===== src/rtl/fft_op_reorder_pkg.sv =====
// Shared types and constants for the FFT output reorder buffer.
package fft_op_reorder_pkg;

  localparam int unsigned FftN  = 3;
  localparam int unsigned FftW  = 16;
  localparam int unsigned FRAME = 1 << FftN;

  typedef logic signed [FftW-1:0] fpt;

  typedef struct packed {
    fpt re;
    fpt im;
  } cplx;

  typedef enum logic {StIdle, StCapture} cap_state_e;
  typedef enum logic {StEmpty, StStream} rd_state_e;

  function automatic logic [FftN-1:0] bitrev(input logic [FftN-1:0] a);
    logic [FftN-1:0] r;
    for (int i = 0; i < int'(FftN); i++) r[i] = a[FftN-1-i];
    return r;
  endfunction

endpackage


===== src/rtl/fft_op_reorder_if.sv =====
// Capture-side (bit-reversed) and stream-side (natural order) signal bundle.
interface fft_op_reorder_if #(
  parameter int unsigned N = fft_op_reorder_pkg::FftN,
  parameter int unsigned W = fft_op_reorder_pkg::FftW
);
  logic         in_start;
  logic [W-1:0] in_re;
  logic [W-1:0] in_im;
  logic         out_valid;
  logic         out_ready;
  logic [W-1:0] out_re;
  logic [W-1:0] out_im;
  logic [N-1:0] out_idx;
  logic         out_last;

  modport master (
    output in_start, in_re, in_im, out_ready,
    input  out_valid, out_re, out_im, out_idx, out_last
  );

  modport slave (
    input  in_start, in_re, in_im, out_ready,
    output out_valid, out_re, out_im, out_idx, out_last
  );
endinterface


===== src/rtl/fft_op_reorder_bank_ram.sv =====
// Two-bank simple dual-port RAM; address MSB selects the bank. Read data is
// registered and only updates on a read enable so the output holds during stalls.
module fft_op_reorder_bank_ram #(
  parameter int unsigned N = 3,
  parameter int unsigned W = 16
) (
  input  logic           clk_i,
  input  logic           rst_ni,
  input  logic           we_i,
  input  logic [N:0]     waddr_i,
  input  logic [2*W-1:0] wdata_i,
  input  logic           re_i,
  input  logic [N:0]     raddr_i,
  output logic [2*W-1:0] rdata_o
);

  logic [2*W-1:0] mem_q [1 << (N+1)];
  logic [2*W-1:0] rdata_q;

  always_ff @(posedge clk_i) begin
    if (we_i) mem_q[waddr_i] <= wdata_i;
  end

  always_ff @(posedge clk_i or negedge rst_ni) begin
    if (!rst_ni)   rdata_q <= '0;
    else if (re_i) rdata_q <= mem_q[raddr_i];
  end

  assign rdata_o = rdata_q;

endmodule


===== src/rtl/fft_op_reorder.sv =====
// Ping-pong reorder sink: captures a bit-reversed FFT frame into one bank while
// the other bank streams out in natural order on a valid/ready interface.
module fft_op_reorder
  import fft_op_reorder_pkg::*;
#(
  parameter int unsigned N = fft_op_reorder_pkg::FftN,
  parameter int unsigned W = fft_op_reorder_pkg::FftW
) (
  input  logic            clk,
  input  logic            reset,
  fft_op_reorder_if.slave bus,
  output logic            overflow,
  output logic            busy
);

  localparam logic [N-1:0] LastIdx = {N{1'b1}};

  function automatic logic [N-1:0] rev_bits(input logic [N-1:0] a);
    logic [N-1:0] r;
    for (int i = 0; i < int'(N); i++) r[i] = a[N-1-i];
    return r;
  endfunction

  cap_state_e     cap_q, cap_d;
  rd_state_e      rd_st_q, rd_st_d;
  logic [N-1:0]   wcnt_q, wcnt_d, idx_q, idx_d;
  logic           wr_bank_q, wr_bank_d, rd_bank_q, rd_bank_d;
  logic [1:0]     full_q, full_d;
  logic           overflow_q, overflow_d, valid_q, valid_d;
  logic           we, re, set_full, clr_full;
  logic [N:0]     waddr, raddr;
  logic [2*W-1:0] rdata;

  // Capture: sample k lands at bitrev(k) so the bank reads out in natural order.
  always_comb begin
    cap_d      = cap_q;
    wcnt_d     = wcnt_q;
    wr_bank_d  = wr_bank_q;
    overflow_d = overflow_q;
    we         = 1'b0;
    waddr      = {wr_bank_q, rev_bits(wcnt_q)};
    set_full   = 1'b0;
    unique case (cap_q)
      StIdle: begin
        if (bus.in_start) begin
          if (!full_q[wr_bank_q]) begin
            we     = 1'b1;
            waddr  = {wr_bank_q, {N{1'b0}}};
            wcnt_d = N'(1);
            cap_d  = StCapture;
          end else begin
            overflow_d = 1'b1;
          end
        end
      end
      StCapture: begin
        we = 1'b1;
        if (bus.in_start) begin
          waddr  = {wr_bank_q, {N{1'b0}}};
          wcnt_d = N'(1);
        end else begin
          wcnt_d = wcnt_q + N'(1);
          if (wcnt_q == LastIdx) begin
            set_full  = 1'b1;
            wr_bank_d = ~wr_bank_q;
            cap_d     = StIdle;
          end
        end
      end
      default: cap_d = StIdle;
    endcase
  end

  // Readout: the RAM read register is the output register, so each read is
  // issued one cycle ahead of the sample it presents.
  always_comb begin
    rd_st_d   = rd_st_q;
    idx_d     = idx_q;
    rd_bank_d = rd_bank_q;
    valid_d   = valid_q;
    re        = 1'b0;
    raddr     = {rd_bank_q, idx_q};
    clr_full  = 1'b0;
    unique case (rd_st_q)
      StEmpty: begin
        if (full_q[rd_bank_q]) begin
          re      = 1'b1;
          raddr   = {rd_bank_q, {N{1'b0}}};
          idx_d   = '0;
          valid_d = 1'b1;
          rd_st_d = StStream;
        end
      end
      StStream: begin
        if (valid_q && bus.out_ready) begin
          if (idx_q == LastIdx) begin
            clr_full  = 1'b1;
            rd_bank_d = ~rd_bank_q;
            idx_d     = '0;
            if (full_q[~rd_bank_q]) begin
              re    = 1'b1;
              raddr = {~rd_bank_q, {N{1'b0}}};
            end else begin
              valid_d = 1'b0;
              rd_st_d = StEmpty;
            end
          end else begin
            re    = 1'b1;
            raddr = {rd_bank_q, idx_q + N'(1)};
            idx_d = idx_q + N'(1);
          end
        end
      end
      default: rd_st_d = StEmpty;
    endcase
  end

  // Set and clear always target different banks, so both apply in one cycle.
  always_comb begin
    full_d = full_q;
    if (set_full) full_d[wr_bank_q] = 1'b1;
    if (clr_full) full_d[rd_bank_q] = 1'b0;
  end

  always_ff @(posedge clk or negedge reset) begin
    if (!reset) begin
      cap_q      <= StIdle;
      rd_st_q    <= StEmpty;
      wcnt_q     <= '0;
      idx_q      <= '0;
      wr_bank_q  <= 1'b0;
      rd_bank_q  <= 1'b0;
      full_q     <= '0;
      overflow_q <= 1'b0;
      valid_q    <= 1'b0;
    end else begin
      cap_q      <= cap_d;
      rd_st_q    <= rd_st_d;
      wcnt_q     <= wcnt_d;
      idx_q      <= idx_d;
      wr_bank_q  <= wr_bank_d;
      rd_bank_q  <= rd_bank_d;
      full_q     <= full_d;
      overflow_q <= overflow_d;
      valid_q    <= valid_d;
    end
  end

  fft_op_reorder_bank_ram #(
    .N (N),
    .W (W)
  ) u_ram (
    .clk_i   (clk),
    .rst_ni  (reset),
    .we_i    (we),
    .waddr_i (waddr),
    .wdata_i ({bus.in_re, bus.in_im}),
    .re_i    (re),
    .raddr_i (raddr),
    .rdata_o (rdata)
  );

  assign {bus.out_re, bus.out_im} = rdata;
  assign bus.out_valid = valid_q;
  assign bus.out_idx   = idx_q;
  assign bus.out_last  = valid_q && (idx_q == LastIdx);
  assign overflow      = overflow_q;
  assign busy          = (cap_q == StCapture);

endmodule

===== src/flat_wrapper.sv =====
// flat-port wrapper written by rule: the top's interface ports become plain ports
module fft_op_reorder_flat import fft_op_reorder_pkg::*;
#(
  parameter int unsigned N = fft_op_reorder_pkg::FftN,
  parameter int unsigned W = fft_op_reorder_pkg::FftW
)
  (clk, reset, overflow, busy, bus_in_start, bus_in_re, bus_in_im, bus_out_ready, bus_out_valid, bus_out_re, bus_out_im, bus_out_idx, bus_out_last);
  fft_op_reorder_if #(.N(N), .W(W)) bus_i ();
  input  logic clk;
  input  logic reset;
  output logic overflow;
  output logic busy;
  input wire logic [$bits(bus_i.in_start)-1:0] bus_in_start;
  input wire logic [$bits(bus_i.in_re)-1:0] bus_in_re;
  input wire logic [$bits(bus_i.in_im)-1:0] bus_in_im;
  input wire logic [$bits(bus_i.out_ready)-1:0] bus_out_ready;
  output wire logic [$bits(bus_i.out_valid)-1:0] bus_out_valid;
  output wire logic [$bits(bus_i.out_re)-1:0] bus_out_re;
  output wire logic [$bits(bus_i.out_im)-1:0] bus_out_im;
  output wire logic [$bits(bus_i.out_idx)-1:0] bus_out_idx;
  output wire logic [$bits(bus_i.out_last)-1:0] bus_out_last;
  assign bus_i.in_start = bus_in_start;
  assign bus_i.in_re = bus_in_re;
  assign bus_i.in_im = bus_in_im;
  assign bus_i.out_ready = bus_out_ready;
  assign bus_out_valid = bus_i.out_valid;
  assign bus_out_re = bus_i.out_re;
  assign bus_out_im = bus_i.out_im;
  assign bus_out_idx = bus_i.out_idx;
  assign bus_out_last = bus_i.out_last;
  fft_op_reorder #(.N(N), .W(W)) u_core (.clk(clk), .reset(reset), .bus(bus_i), .overflow(overflow), .busy(busy));
endmodule

===== config.mk =====
export PLATFORM = asap7
export DESIGN_NAME = fft_op_reorder_flat
export DESIGN_NICKNAME = d
export VERILOG_FILES = /design/src/rtl/fft_op_reorder_pkg.sv /design/src/rtl/fft_op_reorder_if.sv /design/src/rtl/fft_op_reorder_bank_ram.sv /design/src/rtl/fft_op_reorder.sv /design/src/flat_wrapper.sv
export SDC_FILE = /design/constraint.sdc
export NUM_CORES = 1
export LEC_CHECK = 0
export ABC_CLOCK_PERIOD_IN_PS = 582
export CAP_MARGIN = 40
export CORE_AREA = 1.2 1.2 28.5 28.7
export CORNER = WC
export DETAILED_ROUTE_END_ITERATION = 8
export DIE_AREA = 0 0 29.7 29.9
export DONT_BUFFER_PORTS = 1
export PLACE_DENSITY = 0.67
export SLEW_MARGIN = 25
export SYNTH_ARGS = -nofsm -noshare
export SYNTH_HDL_FRONTEND = slang
export SYNTH_SLANG_ARGS = --single-unit

===== constraint.sdc =====
# times in ps, capacitances in fF
create_clock -name clk -period 582 [get_ports clk]
set_input_delay 87.3 -clock clk [delete_from_list [all_inputs] [get_ports clk]]
set_output_delay 87.3 -clock clk [all_outputs]
set_load 0.5 [all_outputs]

# Word-level counts from Yosys, hierarchy flattened
# Memory sizes are Yosys's and may differ from the RTL's. A register that Yosys moved wholly into a read port is not among the register bits.
# Cells that the tools add are included.
[word_totals] regBits=14 ram_bits=512 out_inout_bits=39 n_memories=1
[memory_table] memory="u_core.u_ram.mem_q" depth=16 width=32 rd=1 rd_clocked_by_memory_dff=1 wr=1 line="fft_op_reorder_bank_ram.sv:17" rtl="logic [2*W-1:0] mem_q [1 << (N+1)];"
[classes] add_sub_neg=2 order_cmp=5 n_eq_ne=8 muxes=55 n_bitwise=8 reduce_logical=11
[ops] cell="$mux 3" count=10
[ops] cell="$mux 1" count=29
[ops] cell="$pmux 4 s2" count=2
[ops] cell="$mux 4" count=3
[ops] cell="$pmux 3 s2" count=2
[ops] cell="$ne 2x2->1 const B" count=5
[ops] cell="$pmux 1 s2" count=5
[ops] cell="$reduce_and 3->1" count=3
[ops] cell="$add 3x1->3 const B" count=2
[ops] cell="$eq 3x3->1 const B" count=2
[ops] cell="$lt 1x2->1 const B" count=3
[ops] cell="$not 1->1" count=5
[ops] cell="$logic_and 1x1->1" count=4
[ops] cell="$mux 2" count=2
[ops] cell="$reduce_and 2->1" count=2
[ops] cell="$reduce_and 4->1" count=1
[ops] cell="$and 2x2->2" count=1
[ops] cell="$demux 1 s1" count=2
[ops] cell="$ge 1x1->1 const B" count=2
[ops] cell="$ne 2x1->1 const B" count=1
[ops] cell="$not 2->2" count=1
[ops] cell="$or 2x2->2" count=1
[ops] cell="$logic_not 1->1" count=1

# Logic depth before layout (Yosys ltp)
# Gate-level depths: netlist of the first run.
[depth] ltp_word=8 depth_mapped=12

# By module
# Synthesis of the first run repeated with hierarchy kept, for this count alone.
[hier_totals] cells_unflattened=2811 hier_area_um2=367.591
[by_module_without_submodules] mod="fft_op_reorder_bank_ram" n_inst=1 cells_each=2713 area_per_inst_um2=354.819 seq_area_each_um2=161.430
[by_module_without_submodules] mod="fft_op_reorder" n_inst=1 cells_each=98 area_per_inst_um2=12.772 seq_area_each_um2=5.307

# Least setup slack after synthesis of the first run
# No wires, ideal clock.
[synth_path] path_type="register to register" startpoint="reg u_core.idx_q[1] (netlist: u_core.bus.out_idx[1])" endpoint="reg u_core.u_ram.rdata_q[0] (netlist: u_core.u_ram.rdata_o[0]) (read register of u_core.u_ram.mem_q)" setup_ps=34.1 arrival_ps=508.9 required_ps=547.9 slack_ps=39.0 path_stages_with_launch=13 n_path_buf=4 synth_period_minus_slack_ps=543.0 path_cell_list="DFFASRHQNx1 BUFx6f NOR3x2 AND4x1 BUFx6f AND3x1 AO21x2 BUFx6f NOR2x1 BUFx3 AOI22x1 AND4x1 OR3x1"
[synth_between] elab_chain_cells=4
[synth_rtl] item="from (decl)" line="fft_op_reorder.sv:26" rtl="logic [N-1:0] wcnt_q, wcnt_d, idx_q, idx_d;"
[synth_rtl] item="from (signal assigned)" line="fft_op_reorder.sv:140" rtl="idx_q <= idx_d;"
[synth_rtl] item="$add 3x1->3 (tied with other cells)" line="fft_op_reorder.sv:109" rtl="raddr = {rd_bank_q, idx_q + N'(1)};"
[synth_rtl] item="$mux 4 or $mux 1 (tied branches)" line="fft_op_reorder.sv:96" rtl="if (idx_q == LastIdx) begin"
[synth_rtl] item="$mux 4 or $mux 1 (tied branches)" line="fft_op_reorder.sv:95" rtl="if (valid_q && bus.out_ready) begin"
[synth_rtl] item="$pmux 4 s2 or $pmux 1 s2 (tied branches)" line="fft_op_reorder.sv:84" rtl="unique case (rd_st_q)"
[synth_rtl] item="to (decl)" line="fft_op_reorder_bank_ram.sv:18" rtl="logic [2*W-1:0] rdata_q;"
# Several ways; a longest one is shown, not always the timed one.
# A chain may end at the register's enable or synchronous reset.

# Final worst setup path of the first run
[layout_path] startpoint="reg u_core.idx_q[2] (netlist: u_core.bus.out_idx[2])" endpoint="reg u_core.u_ram.rdata_q[17] (netlist: u_core.u_ram.rdata_o[17]) (read register of u_core.u_ram.mem_q)"
# The elaborated chain is that of the path after synthesis.

==> flow_summary_export.csv, run 1 <==
group,metric,value,unit
global_route,grt_max_degree,65,
placement,dpl-instance-area,375,µm²
drt,drt-wirelength-per-cell,2.71,µm
power,power,0.00384,W
sta,fin_ws,-20.4,ps
sta,clock.fmax,1.66,GHz
sta,hold_viol,0,
cells_and_area,drive_above_1_share,0.182,
synthesis,yosysMostFrequentCell,"AO21x1",
status,status,"finished with violations",
synthesis,post_synth_instance_area,369,µm²
synthesis,ys_async_sr_fraction,0.0824,
flow_run,cap_violations,0,
floorplanning,die-height,29.9,µm
synthesis,synth.area.top_cells,"DFFHQNx1, AO21x1, NOR2x1, NAND2x1, DFFASRHQNx1",
placement,io_buffers,0,
hold_path,min_to,"u_core.u_ram.mem_q[7][13]",
placement,hpwl,5.30,mm
synthesis,syn_avg_cell_area,0.132,µm²
floorplanning,die-area,888,µm²
hold_path,worstHoldStart,"bus_in_im[13]",
synthesis,yosysSeqAreaShare,0.452,
cells_and_area,fin_area,396,µm²
drt,drtPass1Iterations,6,
worst_setup_path,r2r_setup_slack,-20,ps
placement,gp_congestion,0.568,
worst_setup_path,ff2ff_path_depth,9,
global_route,gr-usage-all-layers,0.110,
sta,worst_pin_slew,221,ps
worst_setup_path,worstSetupPathType,"reg2reg",
synthesis,synthFlopType,"DFFHQNx1",
clock_tree,htreeDepth,1,
sta,timing.hold.ws,6.69,ps
worst_setup_path,crit_fanout,34,
drt,ant_nets,0,
drt,vias,24800,
sta,skew,19.0,ps
power,powerDensity,9710,nW/µm²
status,violations,"negative setup slack",
synthesis,syn_inst,2787,
synthesis,synth_top_area_cell,"DFFHQNx1",
global_route,m3_usage,0.229,
global_route,overflow,0,
synthesis,yosysWarnings,1,
cells_and_area,n_fill_cell,3647,
drt,wl,8.44,mm
floorplanning,ioPinCount,75,
worst_setup_path,worstPathRequired,690,ps
power,leakagePower,4640,nW
cells_and_area,n_antenna_cell,0,
worst_setup_path,cp-start-kind,"flop",
clock_tree,cts.sinks,558,
sta,final-setup-viol-count,22,
sta,relSlewSlack,0.308,
floorplanning,start_util,0.497,
clock_tree,tritoncts,"done",
clock_tree,cts_made_buffers,31,
global_route,m2_usage,0.274,
clock_tree,worstSkewPairLatency,150,ps
floorplanning,rows,101,
floorplanning,coreArea,742,µm²
hold_path,hold_path_class,"in2reg",
hold_path,min_path_cells,2,
power,peakVddDrop,5.07,mV
clock_tree,clockBufferDepth,3,
worst_setup_path,cp_data_arrival_time,710,ps
global_route,grt_util_m4,0.0186,
cells_and_area,multi_input_area,180,µm²
clock_tree,cts_root_buf,"BUFx8",
synthesis,netlist_top_cells_count,"AO21x1, NOR2x1, DFFHQNx1, NAND2x1, BUFx2",
drt,drc,0,
drt,viasPerCell,7.94,
sta,period_share,1.04,
drt,first_iter_violations,538,
synthesis,synth_top_area_share,0.405,
global_route,grt_pass1_vias,22100,
worst_setup_path,crit_path_end_kind,"flop",
cells_and_area,num-nets-final,2877,
cells_and_area,regArea,167,µm²
synthesis,synthDistinctLibCells,34,
worst_setup_path,worstReg2RegEnd,"u_core.u_ram.rdata_o[17]",
cells_and_area,area_delta_synth_final,7.25,%
clock_tree,clk_pin_slew,25,ps
sta,min_period,602,ps
global_route,busiest_layer,"M2",
worst_setup_path,r2r_start,"u_core.bus.out_idx[2]",
sta,rsz0062_at_grt,"yes",
global_route,grt_pass1_wl,12.6,mm
sta,maxSlewViolCount,0,
floorplanning,die_x,29.7,µm
synthesis,synth_seq_cells,558,
placement,dp_slack,9.94,ps
state kept, by name, summed over array words and instances, names as in the netlist:
register,count
u_core.rd_bank_q,1
u_core.u_ram.rdata_o,32
u_core.u_ram.mem_q,512
u_core.bus.out_idx,3
u_core.rd_st_q,1
u_core.busy,1
u_core.wcnt_q,3
u_core.overflow,1
u_core.bus.out_valid,1
u_core.full_q,2
u_core.wr_bank_q,1
cell type report:
cell class	instances	share of cell area
multi-input cells	1913	0.454
flip-flops and latches	558	0.422
repair buffers	236	0.0604
clock buffers	44	0.0313
well taps	253	0.0187
inverters	55	0.00616
tie cells	46	0.00509
clock inverters	13	0.00280
per-layer routing:
metal / up-vias / wire [µm] / part of all wire
M1: 9456 / - / -
M2: 13800 / 3360 / 0.40
M3: 1409 / 4130 / 0.49
M4: 116 / 840 / 0.10
M5: 0 / 108 / 0.013
M6: 0 / 0 / 0
M7: - / 0 / 0
kinds of logic after synthesis:
| family | count (synthesis) | synth area share |
|---|---|---|
| buffers and inverters | 315 | 0.0608 |
| other | 1 | 0.000119 |
| and+or+nand+nor | 892 | 0.215 |
| AOI/OAI and AO/OA | 1018 | 0.271 |
| DFF | 558 | 0.452 |
| xor gates and xnor gates | 3 | 0.00130 |
critical path: stages, from the launching register on:
cell         delay, ps
DFFASRHQNx1        123
OR3x1               68
OA211x2             70
BUFx4f              44
BUFx10              44
OA21x2              49
AO21x1              38
AOI22x1             24
AND4x1              49
OR3x1               25
where the power goes:
group	internal, W	total, W	leakage (nW)	switching, W
Combinational	0.000733	0.00118	2600	0.000444
Sequential	0.00166	0.00198	1760	0.000322
Clock	0.000363	0.000677	285	0.000314
Total	0.00275	0.00384	4640	0.00108
worst max path at each step:
stage                               start                  endpoint  cells after the start
floorplan           u_core.bus.out_idx[1]   u_core.u_ram.rdata_o[0]                     12
global placement         u_core.rd_bank_q   u_core.u_ram.rdata_o[2]                     10
detailed placement       u_core.rd_bank_q   u_core.u_ram.rdata_o[8]                     10
CTS                 u_core.bus.out_idx[2]  u_core.u_ram.rdata_o[17]                      9
global route        u_core.bus.out_idx[2]  u_core.u_ram.rdata_o[26]                      8
finish              u_core.bus.out_idx[2]  u_core.u_ram.rdata_o[17]                      9
placed cells by master (no fill, tap or decap), types with 9 or more instances in the layout:
cell type    instances
TIEHIx1             46
INVx1               53
BUFx3               26
BUFx16f             28
NAND2x1            234
BUFx4f               9
BUFx6f              63
OR3x1               38
NOR2x1             553
BUFx2              124
OA21x2             136
AOI22x1             32
OA211x2             33
BUFx5                9
OA22x2              32
DFFASRHQNx1         46
AO32x1              32
AO21x1             646
DFFHQNx1           512
AOI21x1             96
AND4x1              38
per-stage QoR:
step	utilization	cells	TNS, ps
final	0.533	3118	-115
after floorplan	-	2832	0
after global placement	0.505	2979	0
after detailed placement	0.505	2979	0
after CTS	0.531	3109	-2.07
after global routing	0.533	3118	-390
what timing repair did:
| action | CTS | global route |
|---|---|---|
| hold endpoints to repair | 563 | 12 |
| endpoints found under the setup margin | 13 | 31 |
| cloned | 0 | 1 |
| hold buffers | 72 | 4 |
| pin swaps | 2 | 5 |
| setup buffers | 1 | 2 |
Power figures use the tool's default switching activity.
==> run 2, diff against run 1 <==
Settings changed: CORE_AREA 1.2 1.2 28.5 28.7 to 1 1 28.3 28.5, DIE_AREA 0 0 29.7 29.9 to 0 0 29.3 29.5, SETUP_SLACK_MARGIN from default to 15.0, TNS_END_PERCENT from default to 50.
==> flow_summary_export.csv, run 2 (synthesized netlist as in run 1, its figures left out) <==
group,metric,value,unit
status,status,"finished with violations",
status,violations,"negative setup slack",
floorplanning,ioPinCount,75,
global_route,overflow,0,
cells_and_area,regArea,167,µm²
sta,min_period,590,ps
drt,drc,0,
worst_setup_path,crit_chain,"BUFx3 -> OA21x2 -> OA211x2 -> BUFx4 -> OR3x1 -> OA21x2 -> OA22x2 -> OA211x2 -> OR3x1",
worst_setup_path,crit_end,"u_core.u_ram.rdata_o[8]",
placement,gp_congestion,0.567,
worst_setup_path,crit_path_end_kind,"flop",
drt,drtPass1Iterations,4,
worst_setup_path,timing.critical_path.buf_inv,2,
floorplanning,coreArea,744,µm²
cells_and_area,mostFrequentLayoutCell,"AO21x1",
global_route,grt_pass1_wl,12.7,mm
sta,maxSlewViolCount,0,
sta,worst_pin_slew,227,ps
drt,first_iter_violations,676,
drt,drt-wirelength-per-cell,2.74,µm
cells_and_area,mostFrequentLayoutCells,"AO21x1, NOR2x1, DFFHQNx1, NAND2x1, OA21x2",
sta,rsz0062_at_grt,"yes",
sta,clock.fmax,1.69,GHz
worst_setup_path,crit_family,"compound AO/OA/AOI/OAI gates",
cells_and_area,top_register,"u_core.u_ram.mem_q",
worst_setup_path,r2r_start,"u_core.rd_bank_q",
clock_tree,htreeDepth,2,
sta,relSlewSlack,0.291,
worst_setup_path,worstReg2RegEnd,"u_core.u_ram.rdata_o[8]",
clock_tree,clockBufferDepth,3,
cells_and_area,area_delta_synth_final,8.63,%
floorplanning,rows,101,
cells_and_area,drive_above_1_share,0.182,
power,peakVddDrop,4.42,mV
clock_tree,cts.sinks,558,
drt,m4_length,883,µm
drt,wl,8.54,mm
cells_and_area,n_antenna_cell,0,
drt,ant_nets,0,
worst_setup_path,ff2ff_path_depth,9,
placement,io_buffers,0,
sta,final-setup-viol-count,18,
cells_and_area,n_fill_cell,3605,
flow_run,cap_violations,0,
power,powerDensity,9670,nW/µm²
clock_tree,worstSkewPairLatency,133,ps
floorplanning,die-height,29.5,µm
cells_and_area,num-nets-final,2874,
sta,period_share,1.01,
drt,viasPerCell,8.02,
power,leakagePower,4890,nW
drt,vias,25000,
worst_setup_path,r2r_setup_slack,-8,ps
global_route,gr-usage-all-layers,0.116,
worst_setup_path,critPathMaxStageDelay,118,ps
floorplanning,die_x,29.3,µm
hold_path,hold_path_class,"in2async",
worst_setup_path,worstSetupPathType,"reg2reg",
global_route,grt_pass1_vias,22200,
cells_and_area,largest_register_ffs,512,
sta,fin_ws,-8.32,ps
sta,skew,12.2,ps
worst_setup_path,cp_data_arrival_time,706,ps
clock_tree,cts_root_buf,"BUFx8",
worst_setup_path,crit_start,"u_core.rd_bank_q",
sta,hold_viol,0,
drt,wl_m3,4.24,mm
worst_setup_path,crit_fanout,28,
clock_tree,cts_made_buffers,34,
worst_setup_path,slowest_stage,"DFFASRHQNx1",
placement,dp_slack,-13.1,ps
clock_tree,tritoncts,"done",
floorplanning,start_util,0.496,
worst_setup_path,cp-start-kind,"flop",
worst_setup_path,worstPathRequired,698,ps
global_route,grt_max_degree,57,
sta,finalSetupTns,-63.9,ps
placement,hpwl,5.36,mm
clock_tree,clk_pin_slew,24,ps
cells_and_area,multi_input_area,180,µm²
floorplanning,die-area,864,µm²
worst_setup_path,crit_cells,9,
drt,wl_m2,3.28,mm
==> run 2: power breakdown <==
part,switching (W),internal [W]
combinational,0.000442,0.000720
sequential,0.000325,0.00166
clock,0.000321,0.000401
==> run 2: what timing repair did <==
| item | in CTS | in global routing |
|---|---|---|
| endpoints found under the hold margin | 562 | 0 |
| hold buffers | 39 | 0 |
| gates cloned | 2 | 1 |
| pin swaps | 9 | 14 |
| setup buffers | 17 | 11 |
| endpoints found under the setup margin | 32 | 32 |
==> run 2: worst min-delay path: stages <==
cell	delay [ps]
BUFx2	19
BUFx2	23
BUFx8	42
==> run 2: how the worst min path moves through the flow <==
stage                               endpoint   from  slack, ps  cells after the start
floorplan              u_core.bus.out_idx[0]  reset         59                      0
global placement    u_core.u_ram.rdata_o[15]  reset         63                      0
detailed placement  u_core.u_ram.rdata_o[14]  reset         63                      0
CTS                  u_core.u_ram.rdata_o[6]  reset          4                      3
global route         u_core.u_ram.rdata_o[7]  reset          5                      3
finish               u_core.u_ram.rdata_o[5]  reset         10                      3
==> run 2: through the flow <==
step	hold slack, ps	cell area, µm²	util	power [W]	cells
floorplan	59.1	371	-	0.00305	2832
global placement	62.9	376	0.505	0.00314	2985
detailed placement	62.7	376	0.505	0.00315	2985
CTS	3.99	399	0.537	0.00388	3105
global route	4.50	401	0.539	0.00399	3117
finish	10.0	401	0.539	0.00387	3117
==> run 2: final cells by class <==
class | count | share of cell area
Multi-Input combinational cell | 1913 | 0.449
Sequential cell | 558 | 0.416
Timing Repair Buffer | 230 | 0.0676
Clock buffer | 55 | 0.0354
Tap cell | 253 | 0.0184
Inverter | 55 | 0.00608
Tie cell | 46 | 0.00502
Clock inverter | 7 | 0.00266
==> run 2: layer usage <==
| metal | vias up | global-route usage | share of wire |
|---|---|---|---|
| M6 | 0 | 0 | 0 |
| M7 | - | 0 | 0 |
| M2 | 14000 | 0.282 | 0.38 |
| M5 | 0 | 0.0147 | 0.016 |
| M3 | 1443 | 0.245 | 0.50 |
| M4 | 137 | 0.0232 | 0.10 |
| M1 | 9452 | - | - |
